[src/rtl/fp_pkg.sv]
// Shared types and constants for the floating-point round/pack back end.
package fp_pkg;

    // IEEE 754 rounding directions as encoded on the rounding-mode input.
    typedef enum logic [2:0] {
        RND_RNE = 3'b000,
        RND_RTZ = 3'b001,
        RND_RDN = 3'b010,
        RND_RUP = 3'b011,
        RND_RMM = 3'b100
    } rnd_mode_e;

    localparam logic [7:0]  FP32_EXP_MAX    = 8'hFF;
    localparam logic [30:0] FP32_MAX_FINITE = 31'h7F7FFFFF;
    localparam logic [30:0] FP32_INF_MAG    = 31'h7F800000;

    // Bit positions inside the 4-bit exception flag vector {NV, OF, UF, NX}.
    localparam int FLAG_NV = 3;
    localparam int FLAG_OF = 2;
    localparam int FLAG_UF = 1;
    localparam int FLAG_NX = 0;

    // Everything stage 2 needs to finish rounding and packing one beat.
    typedef struct packed {
        logic        sign;
        logic [7:0]  exp;
        logic [23:0] mant;
        logic        inc;
        logic        nx;
        logic [2:0]  mode;
        logic        special;
        logic [31:0] special_val;
        logic        nv;
    } round_stage_t;

    // Unused encodings fall back to round-to-nearest-even.
    function automatic rnd_mode_e decode_mode(input logic [2:0] mode);
        rnd_mode_e m;
        case (mode)
            3'b001:  m = RND_RTZ;
            3'b010:  m = RND_RDN;
            3'b011:  m = RND_RUP;
            3'b100:  m = RND_RMM;
            default: m = RND_RNE;
        endcase
        return m;
    endfunction

endpackage

[src/rtl/fp_round_decide.sv]
// Combinational rounding decision: from the mantissa LSB and the guard,
// round and sticky bits, decide whether to increment and whether the
// result is inexact. Kept separate so other datapaths can reuse it.
module fp_round_decide
    import fp_pkg::*;
(
    input  logic       sign,
    input  logic [3:0] round_bits,   // {lsb, G, R, S}
    input  logic [2:0] rnd_mode,
    output logic       inc,
    output logic       nx
);

    logic lsb;
    logic g_bit;
    logic r_bit;
    logic s_bit;

    assign lsb   = round_bits[3];
    assign g_bit = round_bits[2];
    assign r_bit = round_bits[1];
    assign s_bit = round_bits[0];

    // Pick the increment rule for the requested rounding direction.
    always_comb begin
        nx  = g_bit | r_bit | s_bit;
        inc = 1'b0;
        case (decode_mode(rnd_mode))
            RND_RTZ: inc = 1'b0;
            RND_RDN: inc = nx & sign;
            RND_RUP: inc = nx & ~sign;
            RND_RMM: inc = g_bit;
            default: inc = g_bit & (r_bit | s_bit | lsb);
        endcase
    end

endmodule

[src/rtl/fp_round_pack.sv]
// Round and pack back end of the FP add/sub datapath. Stage 1 decides the
// rounding increment and inexactness, stage 2 applies it, handles carry-out,
// subnormal promotion and overflow, and registers the packed binary32 word
// plus exception flags. Two-stage valid/ready pipeline, one beat per cycle.
module fp_round_pack
    import fp_pkg::*;
#(
    parameter int EXP_W = 8,
    parameter int MAN_W = 23
) (
    input  logic                   clk,
    input  logic                   rst_n,
    input  logic                   in_valid,
    output logic                   in_ready,
    input  logic                   in_sign,
    input  logic [EXP_W-1:0]       in_exponent,
    input  logic [MAN_W+3:0]       in_mant_ext,
    input  logic [2:0]             in_rnd_mode,
    input  logic                   in_special,
    input  logic [EXP_W+MAN_W:0]   in_special_val,
    input  logic                   in_nv,
    output logic                   out_valid,
    input  logic                   out_ready,
    output logic [EXP_W+MAN_W:0]   out_result,
    output logic [3:0]             out_flags
);

    round_stage_t               s1_reg;
    round_stage_t               s1_next;
    logic                       s1_valid_reg;
    logic                       s2_valid_reg;
    logic [EXP_W+MAN_W:0]       out_result_reg;
    logic [3:0]                 out_flags_reg;

    logic                       s2_load;
    logic                       dec_inc;
    logic                       dec_nx;

    logic [MAN_W+1:0]           sum;
    logic [EXP_W:0]             exp_final;
    logic [MAN_W-1:0]           frac_final;
    logic                       ovf;
    logic                       is_zero;
    logic [30:0]                ovf_mag;
    logic [EXP_W+MAN_W:0]       result_next;
    logic [3:0]                 flags_next;

    // Stage 2 may refill whenever its output is empty or being taken;
    // stage 1 may refill whenever it is empty or moving into stage 2.
    assign s2_load  = ~s2_valid_reg | out_ready;
    assign in_ready = ~s1_valid_reg | s2_load;

    fp_round_decide u_decide (
        .sign       (in_sign),
        .round_bits (in_mant_ext[3:0]),
        .rnd_mode   (in_rnd_mode),
        .inc        (dec_inc),
        .nx         (dec_nx)
    );

    // Collect the stage-1 payload from the input beat.
    always_comb begin
        s1_next             = '0;
        s1_next.sign        = in_sign;
        s1_next.exp         = in_exponent;
        s1_next.mant        = in_mant_ext[MAN_W+3:3];
        s1_next.inc         = dec_inc;
        s1_next.nx          = dec_nx;
        s1_next.mode        = decode_mode(in_rnd_mode);
        s1_next.special     = in_special;
        s1_next.special_val = in_special_val;
        s1_next.nv          = in_nv;
    end

    // Stage-1 register: accepts a new beat whenever in_ready is high.
    always_ff @(posedge clk or negedge rst_n) begin
        if (!rst_n) begin
            s1_valid_reg <= 1'b0;
            s1_reg       <= '0;
        end else if (in_ready) begin
            s1_valid_reg <= in_valid;
            if (in_valid) begin
                s1_reg <= s1_next;
            end
        end
    end

    // Apply the increment, fix up the exponent, and pack result and flags.
    always_comb begin
        sum         = {1'b0, s1_reg.mant} + {{(MAN_W+1){1'b0}}, s1_reg.inc};
        exp_final   = {1'b0, s1_reg.exp};
        frac_final  = sum[MAN_W-1:0];
        is_zero     = (s1_reg.mant == '0) && !s1_reg.nx;
        ovf_mag     = FP32_INF_MAG;
        result_next = '0;
        flags_next  = '0;

        if (sum[MAN_W+1]) begin
            // Mantissa rounded up to 2.0: renormalize to 1.0 with exp+1.
            exp_final  = exp_final + 1'b1;
            frac_final = '0;
        end else if (s1_reg.exp == '0 && sum[MAN_W]) begin
            // Largest subnormal rounded up into the smallest normal.
            exp_final = {{EXP_W{1'b0}}, 1'b1};
        end

        ovf = (exp_final >= {1'b0, FP32_EXP_MAX});

        case (decode_mode(s1_reg.mode))
            RND_RTZ: ovf_mag = FP32_MAX_FINITE;
            RND_RDN: ovf_mag = s1_reg.sign ? FP32_INF_MAG : FP32_MAX_FINITE;
            RND_RUP: ovf_mag = s1_reg.sign ? FP32_MAX_FINITE : FP32_INF_MAG;
            default: ovf_mag = FP32_INF_MAG;
        endcase

        flags_next[FLAG_NV] = s1_reg.nv;
        if (s1_reg.special) begin
            result_next = s1_reg.special_val;
        end else if (is_zero) begin
            result_next = {s1_reg.sign, {(EXP_W+MAN_W){1'b0}}};
        end else if (ovf) begin
            result_next         = {s1_reg.sign, ovf_mag};
            flags_next[FLAG_OF] = 1'b1;
            flags_next[FLAG_NX] = 1'b1;
        end else begin
            result_next         = {s1_reg.sign, exp_final[EXP_W-1:0], frac_final};
            flags_next[FLAG_NX] = s1_reg.nx;
            flags_next[FLAG_UF] = (exp_final == '0) && s1_reg.nx;
        end
    end

    // Stage-2 output register: holds steady while the consumer stalls.
    always_ff @(posedge clk or negedge rst_n) begin
        if (!rst_n) begin
            s2_valid_reg   <= 1'b0;
            out_result_reg <= '0;
            out_flags_reg  <= '0;
        end else if (s2_load) begin
            s2_valid_reg <= s1_valid_reg;
            if (s1_valid_reg) begin
                out_result_reg <= result_next;
                out_flags_reg  <= flags_next;
            end
        end
    end

    assign out_valid  = s2_valid_reg;
    assign out_result = out_result_reg;
    assign out_flags  = out_flags_reg;

endmodule
[config.mk]
export PLATFORM = asap7
export DESIGN_NAME = fp_round_pack
export DESIGN_NICKNAME = d
export VERILOG_FILES = /design/src/rtl/fp_pkg.sv /design/src/rtl/fp_round_decide.sv /design/src/rtl/fp_round_pack.sv
export SDC_FILE = /design/constraint.sdc
export NUM_CORES = 1
export LEC_CHECK = 0
export ABC_AREA = 0
export BUFFER_PORTS_ARGS = -buffer_cell BUFx2_ASAP7_75t_R
export CORE_UTILIZATION = 57
export CORNER = BC
export DETAILED_ROUTE_END_ITERATION = 10
export PLACE_DENSITY = 0.85
export SLEW_MARGIN = 15
export SYNTH_ARGS = -nofsm -noshare
export SYNTH_HDL_FRONTEND = slang
export SYNTH_HIERARCHICAL = 1
export SYNTH_MINIMUM_KEEP_SIZE = 0
export SYNTH_SLANG_ARGS = --single-unit
[constraint.sdc]
# times in ps, capacitances in fF
create_clock -name clk -period 370 [get_ports clk]
set_clock_uncertainty 5 [all_clocks]
set_input_delay 37 -clock clk [delete_from_list [all_inputs] [get_ports clk]]
set_output_delay 37 -clock clk [all_outputs]
set_load 0.5 [all_outputs]
==> impl_metrics.env, run 1 <==
export IMPL_numPortBuffers=114
export IMPL_worst_pin_slew_ps=155.6
export IMPL_finalCritPeriodShare=0.8906
export IMPL_clock_path_buffers=2
export IMPL_layout_drive_gt1_share=0.3160
export IMPL_yosysUniqueCellTypes=38
export IMPL_synth_yosys_warnings=33
export IMPL_grt_pass1_wl_mm=2.993
export IMPL_whs_ps=2.436
export IMPL_synth_area_leaders="DFFASRHQNx1 (48%), AO21x1 (11%), NOR2x1 (6.4%), OAI21x1 (5.6%), OR3x1 (3.6%)"
export IMPL_die_area_um2=206.8
export IMPL_crit_fanout=14
export IMPL_required_ps=402
export IMPL_worst_path_stages=8
export IMPL_wl_per_cell_um=1.909
export IMPL_rsz0062_at_grt="false"
export IMPL_synth_top_cell_area_share=0.4771
export IMPL_power_per_cell_area_nw_per_um2=10820
export IMPL_root_buffer="BUFx4"
export IMPL_vdd_drop_max_v=0.002790
export IMPL_wl_mm=1.857
export IMPL_synthSimpleGateAreaFrac=0.1974
export IMPL_slew_headroom=0.5139
export IMPL_status="finished, final reports clean"
export IMPL_crit_slowest_cell="DFFASRHQNx1"
export IMPL_numCtsBuffers=9
export IMPL_crit_path_start_kind="flip-flop"
export IMPL_hpwl_mm=1.372
export IMPL_ys_seq_area_frac=0.4771
export IMPL_synth_comb_area_leader="compound AO/OA/AOI/OAI gates"
export IMPL_synthXorXnorAreaFrac=0.01852
export IMPL_cp_buffers_inverters=1
export IMPL_cpPeakStageDelay_ps=62
export IMPL_core_um2=149.6
export IMPL_clkTransAtPathRegs_ps=22
export IMPL_cts_max_level=3
export IMPL_critPathTopFamily="compound AO/OA/AOI/OAI gates"
export IMPL_fp_dieH_um=14.38
export IMPL_grt_overflow_total=0
export IMPL_vias=6842
export IMPL_ys_seq_elements=110
export IMPL_cp_cell_sequence="OR4x2, OR4x2, OR2x2, AO32x2, AOI21x1, BUFx3, OA211x2, OA22x2"
export IMPL_r2r_cells=8
export IMPL_grt_usage=0.1107
export IMPL_clk_latency_ps=51
export IMPL_drt_iter0_drc=187
export IMPL_diodes=0
export IMPL_slew_viol_final=0
export IMPL_avgSynthCellArea_um2=0.1440
export IMPL_place_gp_congestion=0.5897
export IMPL_vias_per_cell=7.032
export IMPL_ant_nets=0
export IMPL_hold_class="input port to flip-flop"
export IMPL_synth_fa_ha_area_frac=0
export IMPL_power_mw=1.164
export IMPL_path_class="flip-flop to flip-flop"
export IMPL_cp_end_kind="flip-flop"
export IMPL_cts_setup_buffers=0
export IMPL_fin_ws_ps=40.48
export IMPL_hold_buffers=62
export IMPL_setup_tns_ps=0
export IMPL_clock_sinks=110
export IMPL_synth_compound_area_frac=0.2426
export IMPL_min_path_cells=3
export IMPL_finalHoldViolCount=0
export IMPL_num_rows=45
export IMPL_synthFlopType="DFFASRHQNx1"
export IMPL_timing_fmax_mhz=3035
export IMPL_syn_instance_count=607
export IMPL_largest_register_ff_count=71
export IMPL_post_place_ws_ps=47.74
export IMPL_final_cell_mix="BUFx2 (184), DFFASRHQNx1 (110), TIEHIx1 (110), AO21x1 (108), NOR2x1 (64)"
export IMPL_leakage_nw=48.31
export IMPL_fillerInstances=747
export IMPL_cts_resized=0
export IMPL_post_synth_top_area_cell="DFFASRHQNx1"
export IMPL_maxCapViolCount=0
export IMPL_syn_area_um2=87.39
export IMPL_arrival_ps=362
export IMPL_cpMostUsedCell="OR4x2"
export IMPL_start_util=0.5842
export IMPL_ys_async_sr_fraction=1.000
export IMPL_final_common_cell="BUFx2"
export IMPL_grt_pass1_vias=6235
export IMPL_grt_max_degree=80
export IMPL_io_pins=115
export IMPL_setup_viol=0
export IMPL_area_growth_pct=23.09
export IMPL_fin_crit_ps=329.5
export IMPL_final_nets=956
export IMPL_die_w_um=14.38
export IMPL_drc=0
export IMPL_firstDrtPassIters=4
export IMPL_cts_tree="built"
-- worst register-to-register path, delay by kind of cell (launching register included) --
kind / cells / stage delay [ps]
compound gates: 4 / 120
buf+inv: 1 / 28
flops: 1 / 62
simple gates: 3 / 104
-- kinds of logic after synthesis --
kind of cell | count (synthesis)
AO/OA/AOI/OAI | 205
AND/OR/NAND/NOR | 186
flip-flops | 110
buffers and inverters | 95
XOR/XNOR | 10
other | 1
-- cell type report --
class	instances	area, µm²	area share
repair buffers	190	14.10	0.1311
well taps	90	2.624	0.02440
clock buffers	15	1.720	0.01599
multi-input cells	401	40.12	0.3730
flip-flops and latches	110	41.70	0.3876
tie cells	110	4.811	0.04473
inverters	57	2.493	0.02318
-- synthesized netlist by cell type (3+ instances only) --
cell,count
AO22x1,10
XNOR2x2,7
OA21x2,6
AND3x1,13
OR2x2,11
OR4x2,5
AND2x2,3
AO21x2,11
AO21x1,108
OA211x2,11
OA22x2,9
AND4x1,7
OR3x1,36
NOR2x1,64
NAND2x1,26
NOR3x1,3
OR4x1,4
BUFx2,32
DFFASRHQNx1,110
INVx1,57
BUFx6f,4
OAI21x1,42
AND5x1,5
-- layer usage --
metal,wire (µm),vias to the layer above,track usage
M7,0,-,0
M6,0,0,0
M5,72,0,0.03632
M4,247,80,0.03354
M3,929,577,0.2177
M2,608,3669,0.2575
M1,-,2516,-
-- worst paths after layout --
path	startpoint	slack, ps	endpoint
worst max-delay path	s1_reg[51]$_DFFE_PN0P_	40	out_result[3]$_DFFE_PN0P_
worst min-delay path	in_mant_ext[26]	2	s1_reg[62]$_DFFE_PN0P_
worst max register to register	s1_reg[51]$_DFFE_PN0P_	40	out_result[3]$_DFFE_PN0P_
worst min register to register	out_result[23]$_DFFE_PN0P_	35	out_result[23]$_DFFE_PN0P_
max in group asynchronous	rst_n	243	s1_reg[54]$_DFFE_PN0P_
min in group asynchronous	rst_n	6	s1_reg[25]$_DFFE_PN0P_
-- power breakdown --
group / switching, mW / internal [mW]
Combinational: 0.174 / 0.198
Sequential: 0.0782 / 0.466
Clock: 0.136 / 0.111
Total: 0.389 / 0.775
-- per-stage QoR --
stage	util	instances	area [µm²]
5_1_grt	0.7191	973	107.6
4_1_cts	0.7167	968	107.2
6_report	0.7191	973	107.6
2_1_floorplan	-	716	92.16
3_5_place_dp	0.6750	891	101.0
3_3_place_gp	0.6750	891	101.0
No activity file was read; power rests on OpenSTA's default activity.
==> inputs of run 2 (changes only) <==
==> constraint.sdc (replaced) <==
# times in ps, capacitances in fF
create_clock -name clk -period 370 [get_ports clk]
set_clock_uncertainty 5 [all_clocks]
set_input_delay 18.5 -clock clk [delete_from_list [all_inputs] [get_ports clk]]
set_output_delay 18.5 -clock clk [all_outputs]
set_load 0.5 [all_outputs]
==> impl_metrics.env, run 2 (synthesis results as in run 1) <==
export IMPL_r2r_cells=8
export IMPL_io_pins=115
export IMPL_arrival_ps=361
export IMPL_hpwl_mm=1.340
export IMPL_crit_path_start_kind="flip-flop"
export IMPL_wl_mm=2.074
export IMPL_status="finished with violations"
export IMPL_core_um2=149.6
export IMPL_cpPeakStageDelay_ps=61
export IMPL_final_cell_mix="BUFx2 (330), DFFASRHQNx1 (110), TIEHIx1 (110), AO21x1 (108), NOR2x1 (64)"
export IMPL_cp_buffers_inverters=1
export IMPL_violations="hold timing"
export IMPL_final_nets=1104
export IMPL_die_w_um=14.38
export IMPL_r2r_end="out_result[3]$_DFFE_PN0P_"
export IMPL_path_class="flip-flop to flip-flop"
export IMPL_slew_viol_final=0
export IMPL_ant_nets=0
export IMPL_hold_class="input port to async pin"
export IMPL_vias=7422
export IMPL_numPortBuffers=114
export IMPL_whs_ps=-3.546
export IMPL_clkTransAtPathRegs_ps=21
export IMPL_worst_pin_slew_ps=237.3
export IMPL_cpMostUsedCell="OR4x2"
export IMPL_grt_pass1_wl_mm=3.307
export IMPL_cp_end_kind="flip-flop"
export IMPL_clk_latency_ps=51
export IMPL_clock_sinks=110
export IMPL_endpoint="out_result[3]$_DFFE_PN0P_"
export IMPL_power_per_cell_area_nw_per_um2=10390
export IMPL_grt_usage=0.1214
export IMPL_rsz0062_at_grt="false"
export IMPL_leakage_nw=54.83
export IMPL_finalCritPeriodShare=0.8912
export IMPL_crit_slowest_cell="DFFASRHQNx1"
export IMPL_crit_fanout=14
export IMPL_wl_m3_mm=1.097
export IMPL_required_ps=401
export IMPL_firstDrtPassIters=4
export IMPL_wl_m4_um=243
export IMPL_wl_per_cell_um=1.852
export IMPL_crit_start="s1_reg[51]$_DFFE_PN0P_"
export IMPL_wl_m2_um=662
export IMPL_diodes=0
export IMPL_largest_register_ff_count=71
export IMPL_grt_max_degree=111
export IMPL_clock_path_buffers=2
export IMPL_root_buffer="BUFx4"
export IMPL_num_rows=45
export IMPL_place_gp_congestion=0.5905
export IMPL_drt_iter0_drc=235
export IMPL_maxCapViolCount=0
export IMPL_cts_setup_buffers=0
export IMPL_start_util=0.5842
export IMPL_cp_cell_sequence="OR4x2, OR4x2, OR2x2, AO32x2, AOI21x1, BUFx3, OA211x2, OA22x2"
export IMPL_grt_pass1_vias=6885
export IMPL_finalHoldViolCount=1
export IMPL_fin_crit_ps=329.7
export IMPL_layout_drive_gt1_share=0.4136
export IMPL_final_common_cell="BUFx2"
export IMPL_cts_max_level=3
export IMPL_area_growth_pct=35.47
export IMPL_critPathTopFamily="compound AO/OA/AOI/OAI gates"
export IMPL_cts_tree="built"
export IMPL_highest_layer="M5"
export IMPL_drc=0
export IMPL_fillerInstances=639
export IMPL_vias_per_cell=6.627
export IMPL_die_area_um2=206.8
export IMPL_rrSetupSlack_ps=40
export IMPL_setup_viol=0
export IMPL_setup_tns_ps=0
export IMPL_grt_overflow_total=0
export IMPL_slew_headroom=0.2583
export IMPL_rr_startpoint="s1_reg[51]$_DFFE_PN0P_"
export IMPL_power_mw=1.231
export IMPL_timing_fmax_mhz=3033
export IMPL_worst_path_stages=8
export IMPL_fp_dieH_um=14.38
export IMPL_numCtsBuffers=9
export IMPL_vdd_drop_max_v=0.003330
[run 2: changes by cell type in the layout (fill, tap and decap cells not counted), sizes merged]
cell  delta
BUF    +147
[run 2: stage by stage]
step	cells	worst slack (ps)	hold WS (ps)	cell area, µm²	utilization
floorplan	716	78.32	-3.404	92.16	-
global placement	891	53.49	24.08	101.0	0.6750
finish	1120	40.26	-3.546	118.4	0.7914
detailed placement	891	47.37	24.33	101.0	0.6750
global route	1120	35.24	-0.9536	118.4	0.7914
CTS	1088	41.81	-19.37	116.1	0.7758
[run 2: worst min path at each step]
| stage | startpoint | to | slack, ps | cells past startpoint |
|---|---|---|---|---|
| floorplan | rst_n | flags_next[3]$_DFFE_PN0P_ | -3 | 0 |
| global placement | out_ready | out_valid$_DFFE_PN0P_ | 24 | 2 |
| detailed placement | out_ready | out_valid$_DFFE_PN0P_ | 24 | 2 |
| CTS | in_mant_ext[22] | s1_reg[58]$_DFFE_PN0P_ | -19 | 3 |
| global route | rst_n | s1_reg[26]$_DFFE_PN0P_ | -1 | 4 |
| finish | rst_n | s1_reg[26]$_DFFE_PN0P_ | -4 | 4 |
[run 2: final cells by class]
cell class / instances / area (µm²) / share of cell area
clock buffer: 14 / 1.750 / 0.01478
tap: 90 / 2.624 / 0.02217
sequential: 110 / 41.70 / 0.3522
inverter: 57 / 2.493 / 0.02106
timing repair buffer: 338 / 24.89 / 0.2102
multi-input combinational: 401 / 40.12 / 0.3389
tie: 110 / 4.811 / 0.04064
[run 2: worst min-delay path: cells and delay by family]
kind / cells / cell delay (ps)
buffers and inverters: 4 / 59
[run 2: power breakdown]
group / internal, mW / leakage (nW) / switching (mW)
Combinational: 0.242 / 40.8 / 0.191
Clock: 0.116 / 1.41 / 0.136
Sequential: 0.467 / 12.7 / 0.0788
Total: 0.825 / 54.8 / 0.406
[run 2: metal layers]
layer,up-vias,global-route usage
M1,2810,-
M6,0,0
M2,3921,0.2687
M5,0,0.03415
M3,612,0.2583
M7,-,0
M4,79,0.03088
[run 2: what timing repair did]
item	CTS	global route
gates resized for setup	0	0
hold buffers	183	32
endpoints found under the hold margin	132	38
